--- src/rtl/counter_bank_arbiter_if.sv ---
// Command/response bundle between the event requesters and the shared counter bank.
// Each requester owns one slice of the request vectors.
interface counter_bank_arbiter_if #(
   parameter int NUM_REQ = 4,
   parameter int IDX_W   = 3,
   parameter int CNT_W   = 8,
   parameter int ID_W    = $clog2(NUM_REQ)
);
   logic [NUM_REQ-1:0]       req_valid;
   logic [2*NUM_REQ-1:0]     req_op;
   logic [IDX_W*NUM_REQ-1:0] req_idx;
   logic [NUM_REQ-1:0]       req_ready;
   logic                     rsp_valid;
   logic [ID_W-1:0]          rsp_id;
   logic [CNT_W-1:0]         rsp_data;
   logic                     rsp_ovf;

   modport master (
      output req_valid, req_op, req_idx,
      input  req_ready, rsp_valid, rsp_id, rsp_data, rsp_ovf
   );

   modport slave (
      input  req_valid, req_op, req_idx,
      output req_ready, rsp_valid, rsp_id, rsp_data, rsp_ovf
   );
endinterface

--- src/rtl/counter_bank_arbiter.sv ---
// Round-robin arbitrated counter bank: one INC/CLR/READ/NOP command per cycle,
// READ results returned one cycle later on a tagged response channel.
module counter_bank_arbiter #(
   parameter int NUM_REQ  = 4,
   parameter int NUM_CNT  = 8,
   parameter int IDX_W    = 3,
   parameter int CNT_W    = 8,
   parameter int SATURATE = 0
) (
   input  logic                   clk,
   input  logic                   rst_n,
   counter_bank_arbiter_if.slave  bus
);
   localparam int PTR_W = $clog2(NUM_REQ);
   localparam int SLOTS = 1 << IDX_W;

   // Opcode 2'b11 is NOP: it wins arbitration but matches none of these.
   localparam logic [1:0] OP_INC  = 2'b00;
   localparam logic [1:0] OP_CLR  = 2'b01;
   localparam logic [1:0] OP_READ = 2'b10;

   logic [PTR_W-1:0] ptr_reg;
   logic [PTR_W-1:0] ptr_next;
   logic [PTR_W-1:0] cand [NUM_REQ];
   logic             grant;
   logic [PTR_W-1:0] winner;
   logic [1:0]       win_op;
   logic [IDX_W-1:0] win_idx;

   logic [CNT_W-1:0] cnt_reg [SLOTS];
   logic             ovf_reg [SLOTS];
   logic [SLOTS-1:0] in_range;
   logic [SLOTS-1:0] slot_hit;

   logic             rsp_valid_reg;
   logic [PTR_W-1:0] rsp_id_reg;
   logic [CNT_W-1:0] rsp_data_reg;
   logic             rsp_ovf_reg;

   // Scan order: candidate k is requester (ptr + k) mod NUM_REQ.
   genvar gi;
   generate
      for (gi = 0; gi < NUM_REQ; gi++) begin : g_cand
         logic [PTR_W:0] sum;
         assign sum      = {1'b0, ptr_reg} + (PTR_W+1)'(gi);
         assign cand[gi] = (sum >= (PTR_W+1)'(NUM_REQ)) ? PTR_W'(sum - (PTR_W+1)'(NUM_REQ))
                                                        : PTR_W'(sum);
      end
   endgenerate

   always_comb begin
      grant  = 1'b0;
      winner = '0;
      for (int k = 0; k < NUM_REQ; k++) begin
         if (!grant && bus.req_valid[cand[k]]) begin
            grant  = 1'b1;
            winner = cand[k];
         end
      end
   end

   assign bus.req_ready = grant ? (NUM_REQ'(1) << winner) : '0;
   assign win_op        = bus.req_op[{winner, 1'b0} +: 2];
   assign win_idx       = bus.req_idx[int'(winner) * IDX_W +: IDX_W];

   always_comb begin
      ptr_next = ptr_reg;
      if (grant) begin
         ptr_next = (winner == PTR_W'(NUM_REQ - 1)) ? '0 : winner + 1'b1;
      end
   end

   always_ff @(posedge clk or negedge rst_n) begin
      if (!rst_n) begin
         ptr_reg <= '0;
      end else begin
         ptr_reg <= ptr_next;
      end
   end

   // Slots beyond NUM_CNT exist only so any index decodes; they never write and read as zero.
   generate
      for (gi = 0; gi < SLOTS; gi++) begin : g_slot
         assign in_range[gi] = (gi < NUM_CNT);
         assign slot_hit[gi] = grant && in_range[gi] && (win_idx == IDX_W'(gi));

         always_ff @(posedge clk or negedge rst_n) begin
            if (!rst_n) begin
               cnt_reg[gi] <= '0;
               ovf_reg[gi] <= 1'b0;
            end else if (slot_hit[gi]) begin
               if (win_op == OP_CLR) begin
                  cnt_reg[gi] <= '0;
                  ovf_reg[gi] <= 1'b0;
               end else if (win_op == OP_INC) begin
                  if (&cnt_reg[gi]) begin
                     ovf_reg[gi] <= 1'b1;
                     if (SATURATE == 0) begin
                        cnt_reg[gi] <= '0;
                     end
                  end else begin
                     cnt_reg[gi] <= cnt_reg[gi] + 1'b1;
                  end
               end
            end
         end
      end
   endgenerate

   // Response captures pre-edge counter state; fields hold between pulses.
   always_ff @(posedge clk or negedge rst_n) begin
      if (!rst_n) begin
         rsp_valid_reg <= 1'b0;
         rsp_id_reg    <= '0;
         rsp_data_reg  <= '0;
         rsp_ovf_reg   <= 1'b0;
      end else begin
         rsp_valid_reg <= grant && (win_op == OP_READ);
         if (grant && (win_op == OP_READ)) begin
            rsp_id_reg   <= winner;
            rsp_data_reg <= cnt_reg[win_idx];
            rsp_ovf_reg  <= ovf_reg[win_idx];
         end
      end
   end

   assign bus.rsp_valid = rsp_valid_reg;
   assign bus.rsp_id    = rsp_id_reg;
   assign bus.rsp_data  = rsp_data_reg;
   assign bus.rsp_ovf   = rsp_ovf_reg;

endmodule

--- src/flat_wrapper.sv ---
// flat-port wrapper written by rule: the top's interface ports become plain ports
module counter_bank_arbiter_flat 
#(
   parameter int NUM_REQ  = 4,
   parameter int NUM_CNT  = 8,
   parameter int IDX_W    = 3,
   parameter int CNT_W    = 8,
   parameter int SATURATE = 0
)
  (clk, rst_n, bus_req_valid, bus_req_op, bus_req_idx, bus_req_ready, bus_rsp_valid, bus_rsp_id, bus_rsp_data, bus_rsp_ovf);
  counter_bank_arbiter_if #(.NUM_REQ(NUM_REQ), .IDX_W(IDX_W), .CNT_W(CNT_W)) bus_i ();
  input  logic clk;
  input  logic rst_n;
  input wire logic [$bits(bus_i.req_valid)-1:0] bus_req_valid;
  input wire logic [$bits(bus_i.req_op)-1:0] bus_req_op;
  input wire logic [$bits(bus_i.req_idx)-1:0] bus_req_idx;
  output wire logic [$bits(bus_i.req_ready)-1:0] bus_req_ready;
  output wire logic [$bits(bus_i.rsp_valid)-1:0] bus_rsp_valid;
  output wire logic [$bits(bus_i.rsp_id)-1:0] bus_rsp_id;
  output wire logic [$bits(bus_i.rsp_data)-1:0] bus_rsp_data;
  output wire logic [$bits(bus_i.rsp_ovf)-1:0] bus_rsp_ovf;
  assign bus_i.req_valid = bus_req_valid;
  assign bus_i.req_op = bus_req_op;
  assign bus_i.req_idx = bus_req_idx;
  assign bus_req_ready = bus_i.req_ready;
  assign bus_rsp_valid = bus_i.rsp_valid;
  assign bus_rsp_id = bus_i.rsp_id;
  assign bus_rsp_data = bus_i.rsp_data;
  assign bus_rsp_ovf = bus_i.rsp_ovf;
  counter_bank_arbiter #(.NUM_REQ(NUM_REQ), .NUM_CNT(NUM_CNT), .IDX_W(IDX_W), .CNT_W(CNT_W), .SATURATE(SATURATE)) u_core (.clk(clk), .rst_n(rst_n), .bus(bus_i));
endmodule
--- config.mk ---
export PLATFORM = asap7
export DESIGN_NAME = counter_bank_arbiter_flat
export DESIGN_NICKNAME = d
export VERILOG_FILES = /design/src/rtl/counter_bank_arbiter_if.sv /design/src/rtl/counter_bank_arbiter.sv /design/src/flat_wrapper.sv
export SDC_FILE = /design/constraint.sdc
export NUM_CORES = 1
export LEC_CHECK = 0
export ABC_CLOCK_PERIOD_IN_PS = 930
export BUFFER_PORTS_ARGS = -buffer_cell BUFx2_ASAP7_75t_R
export CAP_MARGIN = 0
export CORE_MARGIN = 1.2
export CORE_UTILIZATION = 40
export CORNER = WC
export CTS_CLUSTER_DIAMETER = 20
export DETAILED_ROUTE_END_ITERATION = 6
export PLACE_DENSITY = 0.68
export SLEW_MARGIN = 20
export SYNTH_ARGS = -nofsm -noshare
export SYNTH_HDL_FRONTEND = slang
export SYNTH_SLANG_ARGS = --single-unit
--- constraint.sdc ---
# times in ps, capacitances in fF
create_clock -name clk -period 930 [get_ports clk]
set_clock_uncertainty 10 [all_clocks]
set_input_delay 139.5 -clock clk [delete_from_list [all_inputs] [get_ports clk]]
set_output_delay 139.5 -clock clk [all_outputs]
set_load 1 [all_outputs]
## Word-level counts from Yosys, hierarchy flattened

Cells that the tools add are included.

| cells by class | value |
|---|---|
| multiply operators | 1 |
| bitwise logic cells | 1 |
| mux-type cells | 76 |
| shift-type cells | 3 |
| magnitude comparators | 9 |
| equal/unequal tests | 10 |
| reduce and logical (&&, ||, !) cells | 50 |
| add/sub/neg operators | 16 |

Operators by type and width:

| cell | count |
|---|---|
| 2-to-1 mux 8 bit | 26 |
| adder 8 x 1 -> 8 bit, second input constant | 8 |
| AND reduction 8 bit | 8 |
| 2-to-1 mux 1 bit | 34 |
| variable part select 12 x 32 -> 3 bit | 1 |
| binary-select mux 8 bit (select 3 bit) | 1 |
| AND reduction 3 bit | 8 |
| 2-to-1 mux 2 bit | 9 |
| nonzero test 2 bit | 9 |
| AND reduction 2 bit | 8 |
| == test 3 bit, second input constant | 4 |
| logical AND 1 bit | 12 |
| < comparator 2 x 3 -> 1 bit, second input constant | 4 |
| >= comparator 3 bit, second input constant | 3 |
| binary-select mux 1 bit (select 2 bit) | 4 |
| variable part select 8 x 4 -> 2 bit | 1 |
| subtractor 2 x 1 -> 2 bit, second input constant | 4 |
| adder 2 x 2 -> 3 bit, second input constant | 2 |
| == test 3 x 2 -> 1 bit, second input constant | 2 |
| == test 2 bit, second input constant | 2 |
| >= comparator 4 bit, second input constant | 1 |
| multiplier 2 x 2 -> 4 bit, second input constant | 1 |
| 2-to-1 mux 4 bit | 1 |
| NOT 3 -> 4 bit | 1 |
| other kinds (10) | 12 |

| storage, ports and cells | value |
|---|---|
| register bits after elaboration | 86 |
| output and inout bits | 16 |
| bits of input ports | 26 |
| logic and storage cells | 187 |

## Logic depth before layout (Yosys ltp)

Gate-level depths: netlist of run 1.

| depth | value |
|---|---|
| word-level depth | 20 |
| depth in mapped cells | 12 |
| gate-level depth less buffers | 9 |

## Worst setup path before layout of run 1

Ideal clock, no wire load.

| timing path | value |
|---|---|
| kind | in2reg |
| start point | input bus_req_valid[0] |
| end point | register u_core.cnt_reg[6] (netlist bit) |
| buffers on the path | 3 |
| required time | 881.2 ps |
| stages on the path | 11 |
| library setup time | 38.8 ps |
| path slack | 265.3 ps |
| data arrival time | 615.9 ps |
| cell sequence | NAND2x1 > OA211x2 > OAI21x1 > BUFx6f > AO211x2 > NAND2x2 > BUFx6f > OR4x1 > BUFx6f > OR4x1 > OAI21x1 |

| on the way | value |
|---|---|
| word-level cells in the longest chain between the ends | 17 |
| elaborated cells between the ends (all ways) | 32 |
| those cells by class | mul (1); eq/ne (2); shift (2); mux (17); reduce/logical (10) |

RTL lines:

| element | line | source |
|---|---|---|
| from (decl) | flat_wrapper.sv:14 | `input wire logic [$bits(bus_i.req_valid)-1:0] bus_req_valid;` |
| binary-select mux 1 bit (select 2 bit) | counter_bank_arbiter.sv:55 | `if (!grant && bus.req_valid[cand[k]]) begin` |
| 2-to-1 mux 1 bit (not written as such) | counter_bank_arbiter.sv:55 |  |
| 2-to-1 mux 1 bit | counter_bank_arbiter.sv:55 |  |
| zero test 1 bit | counter_bank_arbiter.sv:55 |  |
| logical AND 1 bit | counter_bank_arbiter.sv:55 |  |
| 2-to-1 mux 1 bit | counter_bank_arbiter.sv:55 |  |
| zero test 1 bit | counter_bank_arbiter.sv:55 |  |
| logical AND 1 bit | counter_bank_arbiter.sv:55 |  |
| 2-to-1 mux 1 bit | counter_bank_arbiter.sv:55 |  |
| zero test 1 bit | counter_bank_arbiter.sv:55 |  |
| logical AND 1 bit | counter_bank_arbiter.sv:55 |  |
| 2-to-1 mux 2 bit | counter_bank_arbiter.sv:55 |  |
| multiplier 2 x 2 -> 4 bit | counter_bank_arbiter.sv:64 | `assign win_idx = bus.req_idx[int'(winner) * IDX_W +: IDX_W];` |
| variable part select 12 x 32 -> 3 bit | counter_bank_arbiter.sv:64 |  |
| == test 3 bit | counter_bank_arbiter.sv:85 | `assign slot_hit[gi] = grant && in_range[gi] && (win_idx == IDX_W'(gi));` |
| logical AND 1 bit | counter_bank_arbiter.sv:85 |  |
| AND reduction 2 bit (no line) | - |  |
| to (signal, indexed assignment) | counter_bank_arbiter.sv:102 | `cnt_reg[gi] <= cnt_reg[gi] + 1'b1;` |
| to (decl) | counter_bank_arbiter.sv:30 | `logic [CNT_W-1:0] cnt_reg [SLOTS];` |

Parallel ways exist; a longest one is shown, timed or not. The select of a mux whose other input is x is not followed.
A chain may end at the register's enable or synchronous reset.

## Final worst setup path of run 1

| timing path | value |
|---|---|
| start point | register u_core.ptr_reg[0] |
| end point | register u_core.cnt_reg[17] (netlist bit) |

| on the way | value |
|---|---|
| word-level cells in the longest chain between the ends | 19 |
| elaborated cells between the ends (all ways) | 47 |
| those cells by class | add/sub (7); mul (1); order compare (4); eq/ne (2); shift (2); mux (21); reduce/logical (10) |

RTL lines:

| element | line | source |
|---|---|---|
| from (decl) | counter_bank_arbiter.sv:22 | `logic [PTR_W-1:0] ptr_reg;` |
| from (signal assigned) | counter_bank_arbiter.sv:77 | `ptr_reg <= ptr_next;` |
| parallel branches: the longest is 19 deep, another holds adder 2 x 1 -> 3 bit | - |  |

Parallel ways; which one is timed is not known. The select of a mux whose other input is x is not followed.

==> run summary, run 1 <==
CRITICAL PATH
----------------------------------------------------------------------------------
Sort of element at the end of the critical path                          flip-flop
Critical Path Start Type                                                 flip-flop
Worst Setup Path Type                                                 flip-flop to flip-flop
Arrival time worst endpoint                                                 832 ps
Depth of the most critical reg-to-reg path                                       9
CP Launch Point                                                       u_core.ptr_reg[0]
Largest fanout on the critical path                                             15
Endpoint of the lowest-slack register-to-register path                u_core.cnt_reg[17]
Worst r2r src                                                         u_core.ptr_reg[0]
Req. time, crit path                                                        983 ps
Flop-to-flop setup slack                                                    150 ps
Capture point of the worst path                                       u_core.cnt_reg[17]

CTS
----------------------------------------------------------------------------------
Bufs on Longest Clock Path                                                       2
Root buf cell                                                                BUFx4
Hold buffer count at cts                                                         0
TritonCTS buffer count                                                           9
Post-CTS repair timing setup buffer count                                        0
Clock tree from TritonCTS                                                     done
Source-to-sink clock delay at the later pin of the worst-skew pair           96 ps
CTS clk-pin slew, worst paths                                                40 ps
Count of instances resized after the clock tree is built                         0
Total clock sinks                                                               86
Count of H-tree levels built during CTS                                          3

FLOORPLAN
----------------------------------------------------------------------------------
Core ar.                                                                  209 um^2
Floorplan die area                                                        293 um^2
Starting utilization of the core area                                        41.4%
Die Width                                                                  17.1 um
# rows                                                                          53
Floorplan die height                                                       17.1 um
Ports placed on the boundary                                                    42

ROUTING
----------------------------------------------------------------------------------
M3 WL post-DR                                                               921 um
Detail Route M4 WL                                                          121 um
Wire length per cell after detailed routing                                2.19 um
Post-route DRC violation count                                                   0
Number of nets still failing antenna checks after routing                        0
Drt initial violations                                                         154
Routed wire length                                                         1820 um
Wire length on M2                                                           719 um
Number of optimization iterations in the first detailed-route pass               4
Post-detailed-route via-to-cell ratio                                         7.72
Via Count                                                                     6413

PLACE
----------------------------------------------------------------------------------
Place WS                                                                    110 ps
Routability congestion estimate                                              0.571
Estimated wirelength of the detail-placed design                           1320 um
Port Buffers                                                                    41

SYNTHESIS
----------------------------------------------------------------------------------
Synth area leaders                                                    DFFASRHQNx1, AO21x1, OA211x2
Post-synthesis cell type with the largest combined area                DFFASRHQNx1
Count of state elements after synthesis                                         86
Avg Synthesized Cell Area                                               0.135 um^2
Most frequent cell after synthesis                                     DFFASRHQNx1
Count of distinct cell types in the synthesized netlist                         38
Main synth FF type                                                     DFFASRHQNx1
Asr flop ratio synth                                                          100%
Number of warnings reported in the yosys synthesis log                           1
Proportion of netlist area held by the largest area contributor              37.6%
Synth cell count leaders                                              DFFASRHQNx1, INVx1, AO21x1, BUFx2, OA211x2
Number of instances in the synthesized netlist                                 644
Post-synthesis instance area                                             86.7 um^2
Proportion of synthesized chip area in sequential cells                      37.6%

TIMING
----------------------------------------------------------------------------------
Final worst path period share                                                83.9%
Shortest clock period the worst path allows after layout                    780 ps
Post-route setup TNS                                                          0 ps
Final Setup Violations                                                           0
Normalized max-slew margin                                                   29.3%
Transition at the pin with the smallest max-transition slack                226 ps
Hold Fails Final Rpt                                                             0
Slew Limit Fails                                                                 0
Unrepaired setup endpoints after global routing                              false
Highest clock rate                                                        1280 MHz
Worst setup margin                                                          150 ps

GRT
----------------------------------------------------------------------------------
Vias in the first global route                                                5643
M2 routing resource usage after global routing                               17.6%
Routing usage on M3                                                          14.9%
M4 demand-to-capacity share in global routing                                1.44%
Total routing resource utilization after global routing                      7.42%
Most Used Layer, Global Route                                                   M2
Largest net degree at the start of global routing                               61
First-pass GRT wire length                                                 2850 um
Total global routing overflow                                                    0

PWR
----------------------------------------------------------------------------------
Cell area power density                                               5180 nW/um^2
Worst vdd rail ir drop                                                   0.00198 V
Overall Power                                                               483 uW
Leakage power                                                             0.827 uW

JOB
----------------------------------------------------------------------------------
Max capacitance violation total                                                  0

LAYOUT
----------------------------------------------------------------------------------
Filler Cells Inserted                                                         1088
Sequential cell area in the final layout                                 32.6 um^2
NumNets Final                                                                  748
Total area of multi-input combinational cells                            45.1 um^2
Flip-flop count of the largest register, all copies and words added             64
Signed area change from the synthesized netlist to the final layout          7.60%
Fraction of final layout cells sized beyond drive strength 1                 23.7%
ANT cells                                                                        0

MIN PATH
----------------------------------------------------------------------------------
Hold/Removal Path Class                                               input pin to asynchronous set/reset pin

RUN STATUS
----------------------------------------------------------------------------------
Run status                                                            finished, final reports clean

area by class of cell:
cell class              instances  area share [%]
flip-flops and latches         86            35.0
multi-input cells             413            48.3
repair buffers                 50            3.97
well taps                     106            3.31
clock inverters                 2           0.188
tie cells                      86            4.03
clock buffers                  12            1.61
inverters                      76            3.58
critical path: stages (launching register included):
cell and delay, ps:
DFFASRHQNx1 124, AOI221x1 102, OAI21x1 57, BUFx2 77, AO211x2 63, AO21x1 76
OR4x1 119, BUFx2 70, AOI21x1 18, OAI21x1 22
routing by layer:
layer	part of all wire, %	vias to the layer above
M1	-	2389
M2	40	3626
M3	51	345
M4	6.7	53
M5	3.1	0
M6	0	0
M7	0	-
worst min-delay path by stage:
stage                 startpoint                  to  depth (start not counted)
2_1_floorplan  u_core.ovf_reg[2]   u_core.ovf_reg[2]                          1
3_3_place_gp   u_core.ovf_reg[2]   u_core.ovf_reg[2]                          1
3_5_place_dp   u_core.ovf_reg[2]   u_core.ovf_reg[2]                          1
4_1_cts                    rst_n  u_core.cnt_reg[61]                          1
5_1_grt                    rst_n  u_core.cnt_reg[53]                          1
6_report                   rst_n  u_core.cnt_reg[53]                          1
layout by cell type (no fill, tap or decap), types with 6 or more instances in the layout:
cell,n
OAI21x1,23
NOR2x1,26
AND4x1,15
BUFx4,10
DFFASRHQNx1,86
OR3x1,31
AOI21x1,18
AOI22x1,6
AOI211x1,9
BUFx2,47
AO211x2,9
OR5x1,7
OR4x1,29
NAND2x1,15
AND3x1,32
TIEHIx1,86
AO21x1,63
OA211x2,42
OA21x2,11
AND2x2,14
OAI22x1,6
AO32x1,14
INVx1,75
OR2x2,16
where the power goes:
| group | total (uW) | switching (uW) | internal (uW) |
|---|---|---|---|
| Clock | 53.0 | 28.6 | 24.4 |
| Sequential | 165 | 36.6 | 128 |
| Combinational | 265 | 152 | 113 |
| Total | 483 | 217 | 265 |
logic make-up after synthesis:
| group | Yosys count | share of synthesized area (%) |
|---|---|---|
| AOI/OAI and AO/OA | 212 | 28.9 |
| and+or+nand+nor | 199 | 22.7 |
| buffers and inverters | 144 | 10.3 |
| DFF | 86 | 37.6 |
| xor gates and xnor gates | 2 | 0.370 |
| other | 1 | 0.0505 |
through the flow:
stage	hold slack (ps)	instance area (um^2)	util, %	std cells
global placement	75.0	91.6	43.7	817
detailed placement	76.2	91.6	43.7	817
finish	66.9	93.3	44.5	831
floorplan	69.6	90.4	-	729
global route	68.2	93.3	44.5	831
CTS	73.3	93.3	44.5	831
Power figures use the tool's default switching activity.
==> run 2, diff against run 1 <==
ABC_CLOCK_PERIOD_IN_PS = 780   (was 930)
clock period = 780 ps   (was 930 ps; I/O delays follow)
==> run 2 against run 1 <==
- clock power up 17%
- total power is 21% higher
- fmax is 5.8% higher
- non-clock buffer count grew 10
- cell count rose by 1.4%
- largest power group unchanged
- highest routed layer unchanged
==> run summary, run 2 (synthesized netlist as in run 1, its figures left out) <==
CRITICAL PATH
----------------------------------------------------------------------------------
Worst r2r src                                                         u_core.ptr_reg[0]
Ordered list of cells on the worst path                               NAND2x1 > OA211x2 > OAI21x1 > BUFx3 > AO211x2 > NAND2x2 > NAND2x1 > BUFx6f > AND5x1 > AO21x2
Endpoint of the lowest-slack register-to-register path                u_core.cnt_reg[14]
Largest fanout on the critical path                                             77
Critical Path Start Type                                                 flip-flop
Worst Setup Path Type                                                 flip-flop to flip-flop
Delay contributed by the slowest stage of the critical path                 115 ps
Flop-to-flop setup slack                                                     43 ps
Arrival time worst endpoint                                                 794 ps
Cell family contributing the most delay on the critical path          compound AO/OA/AOI/OAI gates
Depth of the most critical reg-to-reg path                                      10
Most Frequent Cell on Critical Path                                        NAND2x1
CP Buf/Inv Count                                                                 2
Req. time, crit path                                                        836 ps
Slowest cell on the critical path                                      DFFASRHQNx1
Sort of element at the end of the critical path                          flip-flop

LAYOUT
----------------------------------------------------------------------------------
Most frequent cells in the layout                                     DFFASRHQNx1, TIEHIx1, INVx1, AO21x1, BUFx2
ANT cells                                                                        0
Filler Cells Inserted                                                         1072
Fraction of final layout cells sized beyond drive strength 1                 25.0%
NumNets Final                                                                  758
Signed area change from the synthesized netlist to the final layout          8.70%
Non-Filler Cell Area, Final                                              94.2 um^2
Flip-flop count of the largest register, all copies and words added             64

MIN PATH
----------------------------------------------------------------------------------
Hold/Removal Path Class                                               input pin to asynchronous set/reset pin

CTS
----------------------------------------------------------------------------------
Hold buffer count at cts                                                         0
Total clock sinks                                                               86
Post-CTS repair timing setup buffer count                                        0
Count of instances resized after the clock tree is built                         0
CTS clk-pin slew, worst paths                                                40 ps
TritonCTS buffer count                                                           9
Clock tree from TritonCTS                                                     done
Count of H-tree levels built during CTS                                          3
Root buf cell                                                                BUFx4
Source-to-sink clock delay at the later pin of the worst-skew pair           96 ps
Bufs on Longest Clock Path                                                       2

GRT
----------------------------------------------------------------------------------
First-pass GRT wire length                                                 2930 um
Total routing resource utilization after global routing                      7.57%
Vias in the first global route                                                5839
Largest net degree at the start of global routing                               78
Total global routing overflow                                                    0

ROUTING
----------------------------------------------------------------------------------
Wire length on M2                                                           713 um
M3 WL post-DR                                                               930 um
Via Count                                                                     6511
Post-route DRC violation count                                                   0
Number of optimization iterations in the first detailed-route pass               4
Wire length per cell after detailed routing                                2.21 um
Number of nets still failing antenna checks after routing                        0
Drt initial violations                                                         187
Routed wire length                                                         1860 um
Detail Route M4 WL                                                          161 um
Post-detailed-route via-to-cell ratio                                         7.72

FLOORPLAN
----------------------------------------------------------------------------------
Floorplan die height                                                       17.1 um
Floorplan die area                                                        293 um^2
Starting utilization of the core area                                        41.4%
# rows                                                                          53
Die Width                                                                  17.1 um
Ports placed on the boundary                                                    42
Core ar.                                                                  209 um^2

TIMING
----------------------------------------------------------------------------------
Unrepaired setup endpoints after global routing                              false
Hold Fails Final Rpt                                                             0
Worst setup margin                                                         42.6 ps
Highest clock rate                                                        1360 MHz
Shortest clock period the worst path allows after layout                    737 ps
Worst hold-check slack                                                     18.9 ps
Transition at the pin with the smallest max-transition slack                243 ps
Slew Limit Fails                                                                 0
Post-route setup TNS                                                          0 ps
Final Setup Violations                                                           0
Normalized max-slew margin                                                   24.0%
Final worst path period share                                                94.5%

PLACE
----------------------------------------------------------------------------------
Routability congestion estimate                                              0.559
Place WS                                                                   31.9 ps
Estimated wirelength of the detail-placed design                           1330 um
Port Buffers                                                                    41
Total cell area at the placement stage                                   92.5 um^2

RUN STATUS
----------------------------------------------------------------------------------
Run status                                                            finished, final reports clean

PWR
----------------------------------------------------------------------------------
Cell area power density                                               6200 nW/um^2
Worst vdd rail ir drop                                                   0.00228 V
Leakage power                                                             0.843 uW

JOB
----------------------------------------------------------------------------------
Max capacitance violation total                                                  0

run 2: changes by cell type in the layout (fill, tap and decap cells not counted):
cell	previous run	this run
INVx5	1	0
BUFx5	0	1
BUFx2	47	56
BUFx6f	0	2
INVx4	0	2
BUFx10	2	1
INVx3	1	0
BUFx3	2	3
run 2: worst max path at each step:
stage / start / endpoint / slack (ps) / cells after the start
final: u_core.ptr_reg[0] / u_core.cnt_reg[14] / 43 / 10
after global routing: u_core.ptr_reg[0] / u_core.cnt_reg[14] / 30 / 10
after CTS: u_core.ptr_reg[0] / u_core.bus.rsp_id[1] / 63 / 11
after detailed placement: bus_req_valid[0] / u_core.bus.rsp_id[1] / 32 / 12
after global placement: bus_req_valid[0] / u_core.bus.rsp_id[0] / 45 / 12
after floorplan: bus_req_valid[0] / u_core.cnt_reg[6] / 138 / 11
run 2: layout make-up:
| type | count | area [um^2] | area share [%] |
|---|---|---|---|
| clock buffers | 14 | 1.52 | 1.61 |
| clock inverters | 2 | 0.175 | 0.186 |
| inverters | 76 | 3.34 | 3.54 |
| multi-input cells | 413 | 45.1 | 47.9 |
| flip-flops and latches | 86 | 32.6 | 34.6 |
| well taps | 106 | 3.09 | 3.28 |
| tie cells | 86 | 3.76 | 3.99 |
| repair buffers | 60 | 4.64 | 4.92 |
run 2: layer usage:
| layer | part of all wire [%] | global-route usage, % |
|---|---|---|
| M7 | 0 | 0 |
| M6 | 0 | 0 |
| M5 | 3.1 | 2.13 |
| M4 | 8.6 | 1.62 |
| M3 | 50 | 15.2 |
| M2 | 38 | 17.9 |
run 2: through the flow:
stage          total power [uW]  std cells  utilization [%]
6_report                    584        843             45.0
5_1_grt                     607        843             45.0
4_1_cts                     584        843             45.0
3_5_place_dp                523        827             44.2
3_3_place_gp                521        827             44.2
2_1_floorplan               493        729                -
run 2: where the power goes:
| part | internal [uW] | switching, uW | leakage [uW] |
|---|---|---|---|
| combinational | 140 | 186 | 0.617 |
| clock | 27.7 | 34.1 | 0.0281 |
| sequential | 153 | 42.6 | 0.198 |
| total | 320 | 262 | 0.843 |
==> run 3, diff against run 2 <==
CELL_PAD_IN_SITES_DETAIL_PLACEMENT = 0   (was default)
CELL_PAD_IN_SITES_GLOBAL_PLACEMENT = 1   (was default)
CORE_ASPECT_RATIO = 1.1   (was default)
PLACE_DENSITY = 0.78   (was 0.68)
==> run 3 against run 2 <==
- non-clock buffer count shrank 4
- cell count is 0.24% higher
- critical path type unchanged
- first-iteration DRC count up 13%
- total power increased by 0.44%
- wire length grew 3.4%
- design area up 0.14%
- critical path depth is 1 lower
- die area about the same
- highest routed layer unchanged
- flip-flop and latch count did not move
- worst hold slack gained 19 ps
- via count grew 0.80%
- count of clock-buffer cells in the layout fell by 4
==> run summary, run 3 (synthesized netlist as in run 1, its figures left out) <==
CTS
----------------------------------------------------------------------------------
Source-to-sink clock delay at the later pin of the worst-skew pair           99 ps
Root buf cell                                                                BUFx4
Post-CTS repair timing setup buffer count                                        0
Clock tree from TritonCTS                                                     done
CTS clk-pin slew, worst paths                                                46 ps
Count of H-tree levels built during CTS                                          3
TritonCTS buffer count                                                           9
Count of instances resized after the clock tree is built                         0
Bufs on Longest Clock Path                                                       2
Hold buffer count at cts                                                         0
Total clock sinks                                                               86

PLACE
----------------------------------------------------------------------------------
Place WS                                                                   21.1 ps
Port Buffers                                                                    41
Estimated wirelength of the detail-placed design                           1400 um
Routability congestion estimate                                              0.574

LAYOUT
----------------------------------------------------------------------------------
Fraction of final layout cells sized beyond drive strength 1                 24.6%
Signed area change from the synthesized netlist to the final layout          8.85%
Most frequent cells in the layout                                     DFFASRHQNx1, TIEHIx1, INVx1, AO21x1, BUFx2
Flip-flop count of the largest register, all copies and words added             64
ANT cells                                                                        0
NumNets Final                                                                  754

CRITICAL PATH
----------------------------------------------------------------------------------
Largest fanout on the critical path                                             13
Sort of element at the end of the critical path                          flip-flop
Arrival time worst endpoint                                                 789 ps
Cell family contributing the most delay on the critical path          compound AO/OA/AOI/OAI gates
CP Buf/Inv Count                                                                 1
Slowest cell on the critical path                                      DFFASRHQNx1
Worst Setup Path Type                                                 flip-flop to flip-flop
Delay contributed by the slowest stage of the critical path                 116 ps
Most Frequent Cell on Critical Path                                        OAI21x1
Ordered list of cells on the worst path                               NAND2x1 > OA211x2 > OAI21x1 > AO211x2 > AO21x1 > OR4x1 > BUFx2 > AOI21x1 > OAI21x1
Critical Path Start Type                                                 flip-flop
Req. time, crit path                                                        837 ps

RUN STATUS
----------------------------------------------------------------------------------
Run status                                                            finished, final reports clean

MIN PATH
----------------------------------------------------------------------------------
Hold/Removal Path Class                                               input pin to asynchronous set/reset pin

TIMING
----------------------------------------------------------------------------------
Highest clock rate                                                        1370 MHz
Final Setup Violations                                                           0
Shortest clock period the worst path allows after layout                    733 ps
Final worst path period share                                                93.9%
Slew Limit Fails                                                                 0
Transition at the pin with the smallest max-transition slack                217 ps
Worst setup margin                                                         47.4 ps
Hold Fails Final Rpt                                                             0
Normalized max-slew margin                                                   32.2%
Unrepaired setup endpoints after global routing                              false
Post-route setup TNS                                                          0 ps

FLOORPLAN
----------------------------------------------------------------------------------
Ports placed on the boundary                                                    42
Floorplan die area                                                        293 um^2
# rows                                                                          56
Die Width                                                                  16.4 um
Starting utilization of the core area                                        41.0%
Floorplan die height                                                       17.8 um
Core ar.                                                                  211 um^2

ROUTING
----------------------------------------------------------------------------------
Routed wire length                                                         1930 um
Detail Route M4 WL                                                          162 um
Drt initial violations                                                         211
Via Count                                                                     6563
Post-detailed-route via-to-cell ratio                                         7.77
Number of optimization iterations in the first detailed-route pass               4
Wire length on M2                                                           693 um
Highest metal layer with signal wires                                           M5
M3 WL post-DR                                                              1010 um
Post-route DRC violation count                                                   0
Wire length per cell after detailed routing                                2.28 um
Number of nets still failing antenna checks after routing                        0

GRT
----------------------------------------------------------------------------------
First-pass GRT wire length                                                 2950 um
Total global routing overflow                                                    0
Largest net degree at the start of global routing                               53
Vias in the first global route                                                5829
Total routing resource utilization after global routing                      7.88%

PWR
----------------------------------------------------------------------------------
Leakage power                                                             0.839 uW
Worst vdd rail ir drop                                                   0.00277 V
Cell area power density                                               6210 nW/um^2

JOB
----------------------------------------------------------------------------------
Max capacitance violation total                                                  0

run 3: changes by cell type in the layout (fill, tap and decap cells not counted), sizes merged:
cell,change
BUF,-8
INV,+3
CKINVDC,+1
run 3: power by group:
part	switching, uW	internal (uW)	leakage [uW]
Sequential	42.8	153	0.198
Combinational	186	138	0.611
Clock	40.6	24.7	0.0302
Total	270	316	0.839
run 3: final cells by class:
type | count | area (um^2)
multi-input combinational | 413 | 45.1
timing repair buffer | 56 | 4.32
inverter | 76 | 3.34
sequential | 86 | 32.6
tap | 112 | 3.27
tie | 86 | 3.76
clock buffer | 10 | 1.12
clock inverter | 6 | 0.846
fill | 1070 | 117
run 3: routing by layer:
layer  up-vias  global-route usage (%)
M1        2403                       -
M2        3686                    17.7
M3         406                    16.8
M4          68                    1.74
M5           0                    2.05
M6           0                       0
M7           -                       0
run 3: per-stage QoR:
| step | area, um^2 | power, uW | util [%] | cells | hold slack [ps] |
|---|---|---|---|---|---|
| after detailed placement | 92.4 | 521 | 43.7 | 829 | 77.6 |
| final | 94.3 | 586 | 44.6 | 845 | 37.5 |
| after CTS | 94.3 | 586 | 44.6 | 845 | 38.5 |
| after floorplan | 90.4 | 493 | - | 729 | 69.6 |
| after global routing | 94.3 | 610 | 44.6 | 845 | 33.8 |
| after global placement | 92.4 | 516 | 43.7 | 829 | 75.7 |
run 3: path summary, 6_finish.rpt:
kind                                    startpoint            endpoint  slack [ps]  depth (start not counted)
max in group asynchronous                    rst_n  u_core.cnt_reg[18]         543                          2
worst max register to register   u_core.ptr_reg[0]   u_core.cnt_reg[2]          47                          9
worst min-delay path                         rst_n  u_core.cnt_reg[63]          37                          1
worst max-delay path             u_core.ptr_reg[0]   u_core.cnt_reg[2]          47                          9
worst min register to register  u_core.cnt_reg[18]  u_core.cnt_reg[18]          76                          1
min in group clk                u_core.cnt_reg[18]  u_core.cnt_reg[18]          76                          1
